$ cat src/rtl/apb_master_mc.sv
// Multi-channel APB3 master fed by a command FIFO. Each command runs one read or
// write on a selected channel; read data and error words go to a response FIFO.
module apb_master_mc #(
  parameter int              NCH      = 4,
  parameter int              AW       = 24,
  parameter int              DW       = 32,
  parameter int              TMO      = 255,
  parameter logic [DW-1:0]   ERR_DATA = 32'hDEAD_BEEF
) (
  input  logic                clk,
  input  logic                rst_n,
  input  logic                i_empty,
  output logic                o_rdata_en,
  input  logic [31:0]         i_rdata,
  input  logic                i_full,
  output logic                o_wdata_vld,
  output logic [DW-1:0]       o_wdata,
  output logic [NCH-1:0]      o_psel,
  output logic                o_penable,
  output logic                o_pwrite,
  output logic [AW-1:0]       o_paddr,
  output logic [DW-1:0]       o_pwdata,
  input  logic [NCH*DW-1:0]   i_prdata,
  input  logic [NCH-1:0]      i_pready,
  input  logic [NCH-1:0]      i_pslverr,
  output logic                o_err_vld,
  output logic [1:0]          o_err_code
);

  localparam int TW = (TMO < 2) ? 1 : $clog2(TMO + 1);

  typedef enum logic [2:0] {
    S_IDLE, S_CMD, S_DREQ, S_DCAP, S_SETUP, S_ACCESS, S_RESP
  } state_t;

  state_t          r_state;
  state_t          w_state_next;
  logic            r_run;
  logic [3:0]      r_ch;
  logic            r_pwrite;
  logic [AW-1:0]   r_paddr;
  logic [DW-1:0]   r_pwdata;
  logic [DW-1:0]   r_resp;
  logic [TW-1:0]   r_tmo;
  logic            r_err_vld;
  logic [1:0]      r_err_code;

  logic            w_cmd_ok;
  logic            w_sel_rdy;
  logic            w_sel_err;
  logic [DW-1:0]   w_sel_prd;
  logic            w_timeout;
  logic            w_apb_act;
  logic            w_rdata_en;
  logic            w_wdata_vld;

  always_comb begin
    w_cmd_ok = i_rdata[2] && (int'(i_rdata[7:4]) < NCH);
  end

  always_comb begin
    w_sel_rdy = 1'b0;
    w_sel_err = 1'b0;
    w_sel_prd = '0;
    for (int i = 0; i < NCH; i++) begin
      if (r_ch == 4'(i)) begin
        w_sel_rdy = i_pready[i];
        w_sel_err = i_pslverr[i];
        w_sel_prd = i_prdata[i*DW +: DW];
      end
    end
  end

  // Fires on the ACCESS cycle that brings the wait count up to TMO.
  assign w_timeout = (r_tmo == TW'(TMO - 1));

  always_ff @(posedge clk or negedge rst_n) begin
    if (!rst_n) begin
      r_state <= S_IDLE;
    end else begin
      r_state <= w_state_next;
    end
  end

  always_comb begin
    w_state_next = r_state;
    w_rdata_en   = 1'b0;
    w_wdata_vld  = 1'b0;
    case (r_state)
      S_IDLE: begin
        if (r_run && !i_empty) begin
          w_rdata_en   = 1'b1;
          w_state_next = S_CMD;
        end
      end
      S_CMD: begin
        if (!w_cmd_ok)       w_state_next = S_IDLE;
        else if (i_rdata[0]) w_state_next = S_DREQ;
        else                 w_state_next = S_SETUP;
      end
      S_DREQ: begin
        if (!i_empty) begin
          w_rdata_en   = 1'b1;
          w_state_next = S_DCAP;
        end
      end
      S_DCAP:  w_state_next = S_SETUP;
      S_SETUP: w_state_next = S_ACCESS;
      S_ACCESS: begin
        if (w_sel_rdy || w_timeout) begin
          w_state_next = r_pwrite ? S_IDLE : S_RESP;
        end
      end
      S_RESP: begin
        if (!i_full) begin
          w_wdata_vld  = 1'b1;
          w_state_next = S_IDLE;
        end
      end
      default: w_state_next = S_IDLE;
    endcase
  end

  always_ff @(posedge clk or negedge rst_n) begin
    if (!rst_n) begin
      r_run      <= 1'b0;
      r_ch       <= '0;
      r_pwrite   <= 1'b0;
      r_paddr    <= '0;
      r_pwdata   <= '0;
      r_resp     <= '0;
      r_tmo      <= '0;
      r_err_vld  <= 1'b0;
      r_err_code <= 2'b00;
    end else begin
      r_run     <= 1'b1;
      r_err_vld <= 1'b0;
      case (r_state)
        S_CMD: begin
          if (!w_cmd_ok) begin
            r_err_vld  <= 1'b1;
            r_err_code <= 2'b11;
          end else begin
            r_paddr  <= i_rdata[8 +: AW];
            r_pwrite <= i_rdata[0];
            r_ch     <= i_rdata[7:4];
          end
        end
        S_DCAP:  r_pwdata <= i_rdata[DW-1:0];
        S_SETUP: r_tmo    <= '0;
        S_ACCESS: begin
          if (w_sel_rdy) begin
            if (!r_pwrite) r_resp <= w_sel_err ? ERR_DATA : w_sel_prd;
            if (w_sel_err) begin
              r_err_vld  <= 1'b1;
              r_err_code <= 2'b01;
            end
          end else if (w_timeout) begin
            if (!r_pwrite) r_resp <= ERR_DATA;
            r_err_vld  <= 1'b1;
            r_err_code <= 2'b10;
          end else begin
            r_tmo <= r_tmo + TW'(1);
          end
        end
        default: ;
      endcase
    end
  end

  assign w_apb_act = (r_state == S_SETUP) || (r_state == S_ACCESS);

  for (genvar gi = 0; gi < NCH; gi++) begin : g_psel
    assign o_psel[gi] = w_apb_act && (r_ch == 4'(gi));
  end

  assign o_penable   = (r_state == S_ACCESS);
  assign o_pwrite    = r_pwrite;
  assign o_paddr     = r_paddr;
  assign o_pwdata    = r_pwdata;
  assign o_rdata_en  = w_rdata_en;
  assign o_wdata_vld = w_wdata_vld;
  assign o_wdata     = r_resp;
  assign o_err_vld   = r_err_vld;
  assign o_err_code  = r_err_code;

endmodule

$ cat config.mk
export PLATFORM = ihp-sg13g2
export DESIGN_NAME = apb_master_mc
export DESIGN_NICKNAME = d
export VERILOG_FILES = /design/src/rtl/apb_master_mc.sv
export SDC_FILE = /design/constraint.sdc
export NUM_CORES = 1
export LEC_CHECK = 0
export BUFFER_PORTS_ARGS = -buffer_cell sg13g2_buf_1
export CORE_AREA = 18 18 219 222
export DETAILED_ROUTE_END_ITERATION = 12
export DIE_AREA = 0 0 237 240
export MAX_ROUTING_LAYER = Metal4
export REMOVE_ABC_BUFFERS = 1
export SLEW_MARGIN = 20
export SYNTH_ARGS = -nofsm -noshare
export SYNTH_HDL_FRONTEND = slang
export SYNTH_SLANG_ARGS = --single-unit
$ cat constraint.sdc
create_clock -name clk -period 2.3 [get_ports clk]
set_input_delay 0.23 -clock clk [delete_from_list [all_inputs] [get_ports clk]]
set_output_delay 0.23 -clock clk [all_outputs]
set_load 0.01 [all_outputs]
==> summary.md, run 1 <==
| Metric | Value |
|---|---|
| Max Cap Violations | 0 |
| Antenna Cells | 0 |
| Worst-margin pin slew | approximately 0.45 ns |
| Top-area cell type share of the netlist area | 0.5320 |
| Worst reg2reg path depth | 7 |
| Post-synth cell types | 29 |
| Dpl ws | about 0.57 ns |
| First drt pass iteration count | 5 |
| Final worst setup slack | around 0.6 ns |
| # IOs | ~270 |
| Post-DP HPWL | between 20 and 25 mm |
| Routed wl Metal4 | between 400 and 500 um |
| Average vias per placed instance | 6.025 |
| # DRC | 0 |
| Nets@finish | 938 |
| Register bit total from synthesis | ~110 |
| Failing checks | fanout limit |
| Slew Limit Fails | 0 |
| Gp weighted congestion | 0.7839 |
| Core area | 0.04020 mm2 |
| Class of the worst hold path | in -> reg |
| Final min period | around 1.7 ns |
| Warnings, synthesis | 1 |
| Synth top cells by count | dfrbpq_1 (108), mux2_1 (63), inv_1 (35) |
| Clock sink count | roughly 110 |
| Port Buf Inserts | between 200 and 300 |
| Main area contributors after synthesis | dfrbpq_1 (53%), mux4_1 (12%), mux2_1 (11%), a22oi_1 (2.9%), nand2_1 (2.5%) |
| Detailed Route WL | roughly 27 mm |
| Flop2flop setup slack | slightly below 0.6 ns |
| FF-to-FF Start | r_ch[1] |
| Crit path max fanout | 8 |
| Clock power share | 0.193 |
| Synth Instances | approximately 460 |
| Levels on crit path | 7 |
| Peak VDD IR | 8.981 mV |
| Vias in the first global route | between 5000 and 6000 |
| Average wire per standard cell | about 36 um |
| Post-Syn Area | between 0.009 and 0.01 mm2 |
| Metal2 Usage GRT | 0.1503 |
| Share of cells above drive strength 1 | 0.02995 |
| Final Skew | 0.01685 ns |
| Sequential-to-total area share from yosys stat | 0.5320 |
| Initial core utilization | 0.2474 |
| CTS resizes | 0 |
| Row count | 53 |
| Crit-path leading delay family | simple AND/OR/NAND/NOR gates |
| Post-route ant nets | 0 |
| Postcts setup bufs | 0 |
| Total track usage | 0.08561 |
| H-tree depth | 4 |
| Final hold vios | 0 |
| Die ar. | between 0.05 and 0.06 mm2 |
| Reg-to-reg endpoint | o_wdata[17] |
| CP Capture Point | o_wdata[17] |
| Max Fclk | approximately 580 MHz |
| Largest net degree at the start of global routing | 17 |
| Global route overflow | 0 |
| Metal4 Usage GRT | 0.001272 |
| Unrepaired setup endpoints after global routing | false |
| Antenna violations before repair | 0 |
| Crit Path Category | reg -> reg |
| CP Launch Point | r_ch[1] |
| Logic pwr share | 0.328 |
| Worst EP required | around 2.5 ns |
| Area leader, netlist | dfrbpq_1 |
| Period utilization | 0.7438 |
| Layout area overhead | 27.76% |
| Design Power | about 8.3 mW |
| Most frequent cell after synthesis | dfrbpq_1 |
| CP endpoint kind | flip-flop |
| Die span in y | about 240 um |
| Rel. slew slack | 0.8198 |
| Avg Synthesized Cell Area | approximately 22 um2 |
| Length of routed Metal3 wiring | between 10 and 15 mm |
| TritonCTS buffer count | 17 |
| Num tapcells | 0 |
| Leakage power | 1796 nW |
| Clock latency on the worst-skew pair | 0.31 ns |
| Root buffer cell | buf_8 |
| Int Pwr | a little over 6 mW |
| Reg clk slew, reported paths | approximately 0.030 ns |
| Critical path's largest stage delay | 0.34 ns |
| Hold buffer count at CTS | 0 |
| Crit path cell chain | mux2_1, nand3_1, buf_1, nand3_1, nand2_2, buf_1, a21o_1 |
| Cell Pwr Density | 650.4 mW/mm2 |
| Gr busiest metal | Metal2 |
| Max-fanout violation count | 1 |
| Clk buf depth | 2 |
| Reg power frac | 0.479 |
| Crit path DAT | approximately 1.9 ns |
| DRT Metal2 WL | around 15 mm |
| Switching Share | 0.2627 |
| First-pass GRT wire length | 39.61 mm |
| Worst path buffer plus inverter count | 2 |
| Slowest stage cell, crit path | nand3_1 |
| Status | complete, but fails checks |
| CTS tree | built |
| Via count | approximately 4600 |
| NetSw | between 2 and 2.5 mW |
| DRT iter0 DRCs | 216 |
| Final setup TNS | 0 ns |
| Metal3 GRT Util | 0.1016 |
| Die W | ~240 um |
| Final setup viols | 0 |
| Main synth FF type | dfrbpq_1 |
| Startpoint types | flip-flop |
-- worst min-delay path by stage --
stage                   endpoint   startpoint  slack [ns]  cells after the start
floorplan                r_ch[3]      r_ch[3]        0.27                      1
global placement     o_pwdata[2]  o_pwdata[2]        0.27                      2
detailed placement   o_pwdata[0]  o_pwdata[0]        0.28                      2
CTS                  o_pwdata[2]   i_rdata[2]        0.09                      3
global route        o_pwdata[23]  i_rdata[23]        0.07                      2
finish               o_pwdata[3]   i_rdata[3]        0.12                      2
-- state kept, by name, indices dropped and copies added, names as in the netlist --
register	cells
o_pwdata	32
o_wdata	32
o_paddr	24
r_tmo	8
r_ch	4
r_state	3
o_err_code	2
o_err_vld	1
o_pwrite	1
r_run	1
-- through the flow --
stage               hold slack, ns  utilization  std cells  area (um2)
global route               0.06591       0.3162        768       12710
CTS                        0.09241       0.3162        768       12710
detailed placement          0.2761       0.2970        747       11940
global placement            0.2704       0.2970        747       11940
floorplan                   0.2741            -        414        9513
finish                      0.1205       0.3162        768       12710
-- power by group through the flow --
stage	Combinational [mW]	Clock (mW)	Sequential [mW]
6_report	2.71	1.60	3.96
4_1_cts	2.76	1.63	3.97
3_5_place_dp	2.75	0	4.00
3_3_place_gp	2.73	0	3.97
2_1_floorplan	1.47	0	4.25
5_1_grt	2.96	1.70	4.04
-- layout make-up --
| class | count | area (um2) |
|---|---|---|
| tie | 1 | 7.258 |
| fill | 2590 | 27490 |
| sequential | 108 | 5291 |
| clock buffer | 17 | 749.3 |
| multi-input combinational | 270 | 4024 |
| inverter | 35 | 190.5 |
| clock inverter | 4 | 21.77 |
| timing repair buffer | 333 | 2424 |
-- per-layer routing --
layer	part of all wire	vias up
Metal1	-	2376
Metal2	0.53	2199
Metal3	0.46	52
Metal4	0.016	0
Metal5	0	-
-- cell usage in the layout (no fill, tap or decap), drive strengths merged --
cell    synthesis  layout
nand3b          4       4
tiehi           1       1
nor4            7       7
buf            41     350
mux2           63      63
a21o            9       9
nand3           5       5
inv            35      39
a21oi          16      16
and2            9       9
a22oi          27      27
or4             1       1
nor2b           1       1
and4            2       2
and3            6       6
a221oi          1       1
o21ai          17      17
nand2b          3       3
dfrbpq        108     108
nor2           16      16
nand4           5       5
nor3            8       8
or2             2       2
mux4           32      32
nand2          36      36
-- cell families after synthesis --
family	Yosys count	synth area share
buffers and inverters	76	0.06276
AO/OA/AOI/OAI	70	0.07251
multiplexers	95	0.2375
flip-flops	108	0.5320
AND/OR/NAND/NOR	105	0.09450
other	1	0.0007297
-- worst reg2reg max path: cells and delay by family (launching register included) --
| kind | cells | stage delay [ns] |
|---|---|---|
| flops | 1 | 0.30 |
| simple gates | 3 | 0.60 |
| compound gates | 1 | 0.14 |
| mux | 1 | 0.21 |
| buf+inv | 2 | 0.34 |
No activity file was read; power rests on OpenSTA's default activity.
==> inputs of run 2 (changes only) <==
==> constraint.sdc (replaced) <==
create_clock -name clk -period 1.75 [get_ports clk]
set_input_delay 0.175 -clock clk [delete_from_list [all_inputs] [get_ports clk]]
set_output_delay 0.175 -clock clk [all_outputs]
set_load 0.01 [all_outputs]
==> run 2 against run 1 <==
  * The flow still finishes with violations (fanout limit)
  * Utilization up 0.22 points
  * Clock skew down 0.0012 ns
  * Combinational power increased by 33%
  * Wire length fell by 0.91%
  * Flip-flop and latch count unchanged
  * Global-route usage shrank 0.10 points
  * Clock power grew 31%
  * Critical path type is now reg -> out
  * Highest routed layer unchanged
==> summary.md, run 2 (same netlist as run 1, synthesis figures left out) <==
| Metric | Value |
|---|---|
| Share of cells above drive strength 1 | 0.04398 (was 0.02995) |
| Detailed Route WL | 27.24 mm (was 27.49 mm) |
| Clk buf depth | 2 (unchanged) |
| Crit Path Category | reg -> out (was reg -> reg) |
| Leakage power | 1787 nW (was 1796 nW) |
| Worst EP required | 1.57 ns (was 2.48 ns) |
| Critical path's largest stage delay | 0.34 ns (about the same) |
| # IOs | 271 (unchanged) |
| Worst Hold End | o_pwdata[3] (unchanged) |
| Most common cell after layout, fill and taps aside | buf_1 (unchanged) |
| Class of the worst hold path | in -> reg (unchanged) |
| Crit-path leading delay family | simple AND/OR/NAND/NOR gates (unchanged) |
| Port Buf Inserts | 270 (unchanged) |
| Antenna violations before repair | 0 (unchanged) |
| Peak VDD IR | 10.34 mV (was 8.981 mV) |
| Min-Delay Path Depth | 2 (unchanged) |
| Cell Pwr Density | 850.5 mW/mm2 (was 650.4 mW/mm2) |
| FF/Latch Area | 0.005291 mm2 (unchanged) |
| First-pass GRT wire length | 38.97 mm (was 39.61 mm) |
| DRT iter0 DRCs | 207 (was 216) |
| Worst reg2reg path depth | 6 (was 7) |
| Post-DP HPWL | 23.07 mm (was 23.29 mm) |
| Length of routed Metal3 wiring | 12.54 mm (was 12.52 mm) |
| Final setup viols | 0 (unchanged) |
| First drt pass iteration count | 4 (was 5) |
| CP endpoint kind | output port (was flip-flop) |
| Nets@finish | 943 (was 938) |
| Antenna Cells | 0 (unchanged) |
| Root buffer cell | buf_8 (unchanged) |
| Unrepaired setup endpoints after global routing | false (unchanged) |
| Layout area overhead | 28.64% (was 27.76%) |
| Status | complete, but fails checks (unchanged) |
| Rel. slew slack | 0.8492 (was 0.8198) |
| Clock sink count | 108 (unchanged) |
| Final hold vios | 0 (unchanged) |
| Startpoint types | flip-flop (unchanged) |
| Die W | 237 um (unchanged) |
| H-tree depth | 4 (unchanged) |
| Average vias per placed instance | 5.925 (was 6.025) |
| CTS resizes | 0 (unchanged) |
| Max Cap Violations | 0 (unchanged) |
| Global route overflow | 0 (unchanged) |
| # DRC | 0 (unchanged) |
| Cell mode on critical path | buf_1 |
| Average wire per standard cell | 35.24 um (was 35.80 um) |
| Die span in y | 240 um (unchanged) |
| Postcts setup bufs | 0 (unchanged) |
| Max-fanout violation count | 1 (unchanged) |
| Total track usage | 0.08459 (was 0.08561) |
| Slowest stage cell, crit path | nor4_1 (was nand3_1) |
| Worst path buffer plus inverter count | 2 (unchanged) |
| Worst-margin pin slew | 0.3782 ns (was 0.4518 ns) |
| Reg clk slew, reported paths | 0.03 ns (about the same) |
| FF-to-FF Start | r_ch[1] (unchanged) |
| Num tapcells | 0 (unchanged) |
| CTS tree | built (unchanged) |
| HP Start | i_rdata[3] (unchanged) |
| Vias in the first global route | 4944 (was 5082) |
| Gp weighted congestion | 0.7728 (was 0.7839) |
| Die ar. | 0.05688 mm2 (unchanged) |
| Core area | 0.04020 mm2 (unchanged) |
| Area of the multi-input gates | 0.004024 mm2 (unchanged) |
| Fillers | 2606 (was 2590) |
| Largest net degree at the start of global routing | 17 (unchanged) |
| Util after Layout | 0.3183 (was 0.3162) |
| Slew Limit Fails | 0 (unchanged) |
| Final Skew | 0.01563 ns (was 0.01685 ns) |
| Routed wl Metal4 | 415 um (was 452 um) |
| Most frequent cells in the layout | buf_1 (323), dfrbpq_1 (108), mux2_1 (63) (was buf_1 (329), dfrbpq_1 (108), mux2_1 (63)) |
| Reg-to-reg endpoint | o_wdata[15] (was o_wdata[17]) |
| Failing checks | fanout limit (unchanged) |
| TritonCTS buffer count | 17 (unchanged) |
| Flop2flop setup slack | 0.32 ns (was 0.59 ns) |
| Post-route ant nets | 0 (unchanged) |
| Initial core utilization | 0.2474 (unchanged) |
| Via count | 4580 (was 4627) |
| Clock latency on the worst-skew pair | 0.31 ns (about the same) |
| Crit path DAT | 1.36 ns (was 1.89 ns) |
| Final setup TNS | 0 ns (unchanged) |
| Period utilization | 0.8752 |
| Hold buffer count at CTS | 0 (unchanged) |
| Row count | 53 (unchanged) |
| Crit path max fanout | 8 (unchanged) |
| Max Fclk | 652.9 MHz |
| Final min period | 1.532 ns |
| DRT Metal2 WL | 14.29 mm (was 14.52 mm) |
| Crit path cell chain | buf_1, nand2b_1, nor4_1, buf_1 (was mux2_1, nand3_1, buf_1, nand3_1, nand2_2, buf_1, a21o_1) |
==> run 2: worst max-delay path by stage <==
| stage | start | depth (start not counted) | slack (ns) | to |
|---|---|---|---|---|
| final | r_state[2] | 4 | 0.22 | o_psel[2] |
| after global routing | r_state[2] | 4 | 0.16 | o_psel[2] |
| after CTS | r_state[2] | 4 | 0.21 | o_psel[0] |
| after detailed placement | r_ch[1] | 5 | 0.31 | o_wdata[17] |
| after global placement | r_ch[1] | 5 | 0.35 | o_wdata[17] |
| after floorplan | r_ch[1] | 5 | -0.71 | o_wdata[14] |
==> run 2: per-stage QoR <==
stage                     setup slack, ns  hold WS, ns  power [mW]  instance area [um2]  cells
after floorplan                   -0.7096       0.2720       7.519                 9513    414
after global placement             0.3456       0.2717       8.814                12020    752
after detailed placement           0.3147       0.2796       8.854                12020    752
after CTS                          0.2110      0.04357       10.98                12800    773
after global routing               0.1573     0.008714       11.41                12800    773
final                              0.2183      0.06052       10.88                12800    773
==> run 2: per-layer routing <==
| layer | share of wire | vias up | track usage |
|---|---|---|---|
| Metal4 | 0.015 | 0 | 0 |
| Metal2 | 0.52 | 2115 | 0.1492 |
| Metal1 | - | 2389 | - |
| Metal3 | 0.46 | 76 | 0.1008 |
| Metal5 | 0 | - | - |
==> run 2: final cells by class <==
type,instances,share of cell area
sequential,108,0.4135
tie,1,0.0005672
inverter,35,0.01489
multi-input combinational,270,0.3145
clock buffer,17,0.05857
clock inverter,4,0.001702
timing repair buffer,338,0.1963
==> run 2: where the power goes <==
| group | internal [mW] | switching [mW] | total, mW |
|---|---|---|---|
| Sequential | 4.81 | 0.378 | 5.19 |
| Combinational | 1.84 | 1.75 | 3.60 |
| Clock | 1.38 | 0.721 | 2.10 |
==> inputs of run 3 (changes only) <==
--- a/config.mk
+++ b/config.mk
@@ -7,6 +7,7 @@
 export LEC_CHECK = 0
 export BUFFER_PORTS_ARGS = -buffer_cell sg13g2_buf_1
 export CORE_AREA = 18 18 219 222
+export CTS_BUF_LIST = sg13g2_buf_4 sg13g2_buf_8
 export DETAILED_ROUTE_END_ITERATION = 12
 export DIE_AREA = 0 0 237 240
 export MAX_ROUTING_LAYER = Metal4
==> run 3 against run 2 <==
  * The run still ends with fanout limit unresolved
  * Clock skew increased by 0.0067 ns
  * Critical path depth unchanged
  * Register-to-register slack about the same
  * Sequential power about the same
==> summary.md, run 3 (same netlist as run 1, synthesis figures left out) <==
| Metric | Value |
|---|---|
| Max-fanout violation count | 1 (unchanged) |
| Row count | 53 (unchanged) |
| First-pass GRT wire length | 38.82 mm (was 38.97 mm) |
| Cell Pwr Density | 811.3 mW/mm2 (was 850.5 mW/mm2) |
| Average wire per standard cell | 35.07 um (was 35.24 um) |
| Worst reg2reg path depth | 6 (unchanged) |
| Global route overflow | 0 (unchanged) |
| Slowest stage cell, crit path | nor4_1 (unchanged) |
| Largest net degree at the start of global routing | 17 (unchanged) |
| Detailed Route WL | 27.11 mm (was 27.24 mm) |
| Length of routed Metal3 wiring | 12.62 mm (was 12.54 mm) |
| NetSw | 2.734 mW (was 2.854 mW) |
| Gp weighted congestion | 0.7728 (unchanged) |
| FF-to-FF Start | r_ch[1] (unchanged) |
| Cell mode on critical path | buf_1 (unchanged) |
| Clock sink count | 108 (unchanged) |
| Final Skew | 0.02233 ns (was 0.01563 ns) |
| Die ar. | 0.05688 mm2 (unchanged) |
| Root buffer cell | buf_8 (unchanged) |
| Crit path DAT | 1.30 ns (was 1.36 ns) |
| Peak VDD IR | 8.364 mV (was 10.34 mV) |
| Critical path's largest stage delay | 0.34 ns (about the same) |
| Slew Limit Fails | 0 (unchanged) |
| Switching Share | 0.2707 (was 0.2622) |
| Core area | 0.04020 mm2 (unchanged) |
| Routed wl Metal4 | 515 um (was 415 um) |
| Port Buf Inserts | 270 (unchanged) |
| # IOs | 271 (unchanged) |
| Num tapcells | 0 (unchanged) |
| Antenna violations before repair | 0 (unchanged) |
| Failing checks | fanout limit (unchanged) |
| Crit path max fanout | 8 (unchanged) |
| Die span in y | 240 um (unchanged) |
| DRT iter0 DRCs | 175 (was 207) |
| Die W | 237 um (unchanged) |
| Average vias per placed instance | 5.897 (was 5.925) |
| CTS resizes | 0 (unchanged) |
| Hold buffer count at CTS | 0 (unchanged) |
| CTS tree | built (unchanged) |
| Postcts setup bufs | 0 (unchanged) |
| Rel. slew slack | 0.8563 (was 0.8492) |
| # DRC | 0 (unchanged) |
| Max Cap Violations | 0 (unchanged) |
| Share of cells above drive strength 1 | 0.04398 (unchanged) |
| DRT Metal2 WL | 13.97 mm (was 14.29 mm) |
| First drt pass iteration count | 4 (unchanged) |
| Reg power frac | 0.513 (was 0.477) |
| Min-Delay Path Depth | 2 (unchanged) |
| Status | complete, but fails checks (unchanged) |
| CP endpoint kind | output port (unchanged) |
| Clock power share | 0.132 (was 0.193) |
| Final min period | 1.478 ns (was 1.532 ns) |
| Clock latency on the worst-skew pair | 0.25 ns (was 0.31 ns) |
| Post-DP HPWL | 23.07 mm (unchanged) |
| Worst-margin pin slew | 0.3604 ns (was 0.3782 ns) |
| Total track usage | 0.08466 (was 0.08459) |
| Post-route ant nets | 0 (unchanged) |
| Period utilization | 0.8446 (was 0.8752) |
| Most frequent cells in the layout | buf_1 (323), dfrbpq_1 (108), mux2_1 (63) (unchanged) |
| Worst EP required | 1.57 ns (about the same) |
| Crit-path leading delay family | simple AND/OR/NAND/NOR gates (unchanged) |
| Vias in the first global route | 4959 (was 4944) |
| Unrepaired setup endpoints after global routing | false (unchanged) |
| Reg clk slew, reported paths | 0.03 ns (about the same) |
| Antenna Cells | 0 (unchanged) |
| Crit Path Category | reg -> out (unchanged) |
| Util after Layout | 0.3097 (was 0.3183) |
| H-tree depth | 4 (unchanged) |
| Int Pwr | 7.363 mW (was 8.027 mW) |
| Class of the worst hold path | in -> reg (unchanged) |
| Final setup viols | 0 (unchanged) |
| Nets@finish | 943 (unchanged) |
| Reg-to-reg endpoint | o_wdata[15] (unchanged) |
| Initial core utilization | 0.2474 (unchanged) |
| Logic pwr share | 0.355 (was 0.330) |
| Max Fclk | 676.6 MHz (was 652.9 MHz) |
| Flop2flop setup slack | 0.33 ns (was 0.32 ns) |
| Most common cell after layout, fill and taps aside | buf_1 (unchanged) |
| Layout area overhead | 25.14% (was 28.64%) |
| Worst Hold End | o_pwdata[3] (unchanged) |
| Crit path cell chain | buf_1, nand2b_1, nor4_1, buf_1 (unchanged) |
| Via count | 4558 (was 4580) |
| Clk buf depth | 2 (unchanged) |
| Final hold vios | 0 (unchanged) |
| TritonCTS buffer count | 17 (unchanged) |
| Hold Slack | 0.1267 ns (was 0.06052 ns) |
| HP Start | i_rdata[3] (unchanged) |
| Startpoint types | flip-flop (unchanged) |
| Leakage power | 1795 nW (was 1787 nW) |
| Worst path buffer plus inverter count | 2 (unchanged) |
| Final setup TNS | 0 ns (unchanged) |
run 3: worst max-delay path by stage:
stage | startpoint | end | slack, ns | depth (start not counted)
final | r_state[2] | o_psel[2] | 0.27 | 4
after global placement | r_ch[1] | o_wdata[17] | 0.35 | 5
after floorplan | r_ch[1] | o_wdata[14] | -0.71 | 5
after detailed placement | r_ch[1] | o_wdata[17] | 0.31 | 5
after CTS | r_state[2] | o_psel[0] | 0.26 | 4
after global routing | r_state[2] | o_psel[2] | 0.20 | 4
run 3: final cells by class:
cell class	instances	area, um2
timing repair buffer	338	2511
tie	1	7.258
clock inverter	4	21.77
fill	2644	27750
inverter	35	190.5
sequential	108	5291
multi-input combinational	270	4024
clock buffer	17	401.0
run 3: metal layers:
metal   vias to the layer above  global-route usage  share of wire
Metal1                     2386                   -              -
Metal2                     2099              0.1473           0.52
Metal3                       73              0.1025           0.47
Metal4                        0                   0          0.019
Metal5                        -                   -              0
run 3: power groups by stage:
| stage | Clock (mW) | Sequential (mW) | Combinational (mW) |
|---|---|---|---|
| finish | 1.33 | 5.19 | 3.58 |
| detailed placement | 0 | 5.23 | 3.62 |
| CTS | 1.36 | 5.20 | 3.64 |
| floorplan | 0 | 5.58 | 1.94 |
| global placement | 0 | 5.21 | 3.61 |
| global route | 1.45 | 5.27 | 3.90 |
run 3: through the flow:
step | cell area [um2] | power, mW | setup slack (ns) | std cells
after floorplan | 9513 | 7.519 | -0.7096 | 414
after global placement | 12020 | 8.814 | 0.3456 | 752
after detailed placement | 12020 | 8.854 | 0.3147 | 752
after CTS | 12450 | 10.20 | 0.2620 | 773
after global routing | 12450 | 10.62 | 0.2019 | 773
final | 12450 | 10.10 | 0.2719 | 773
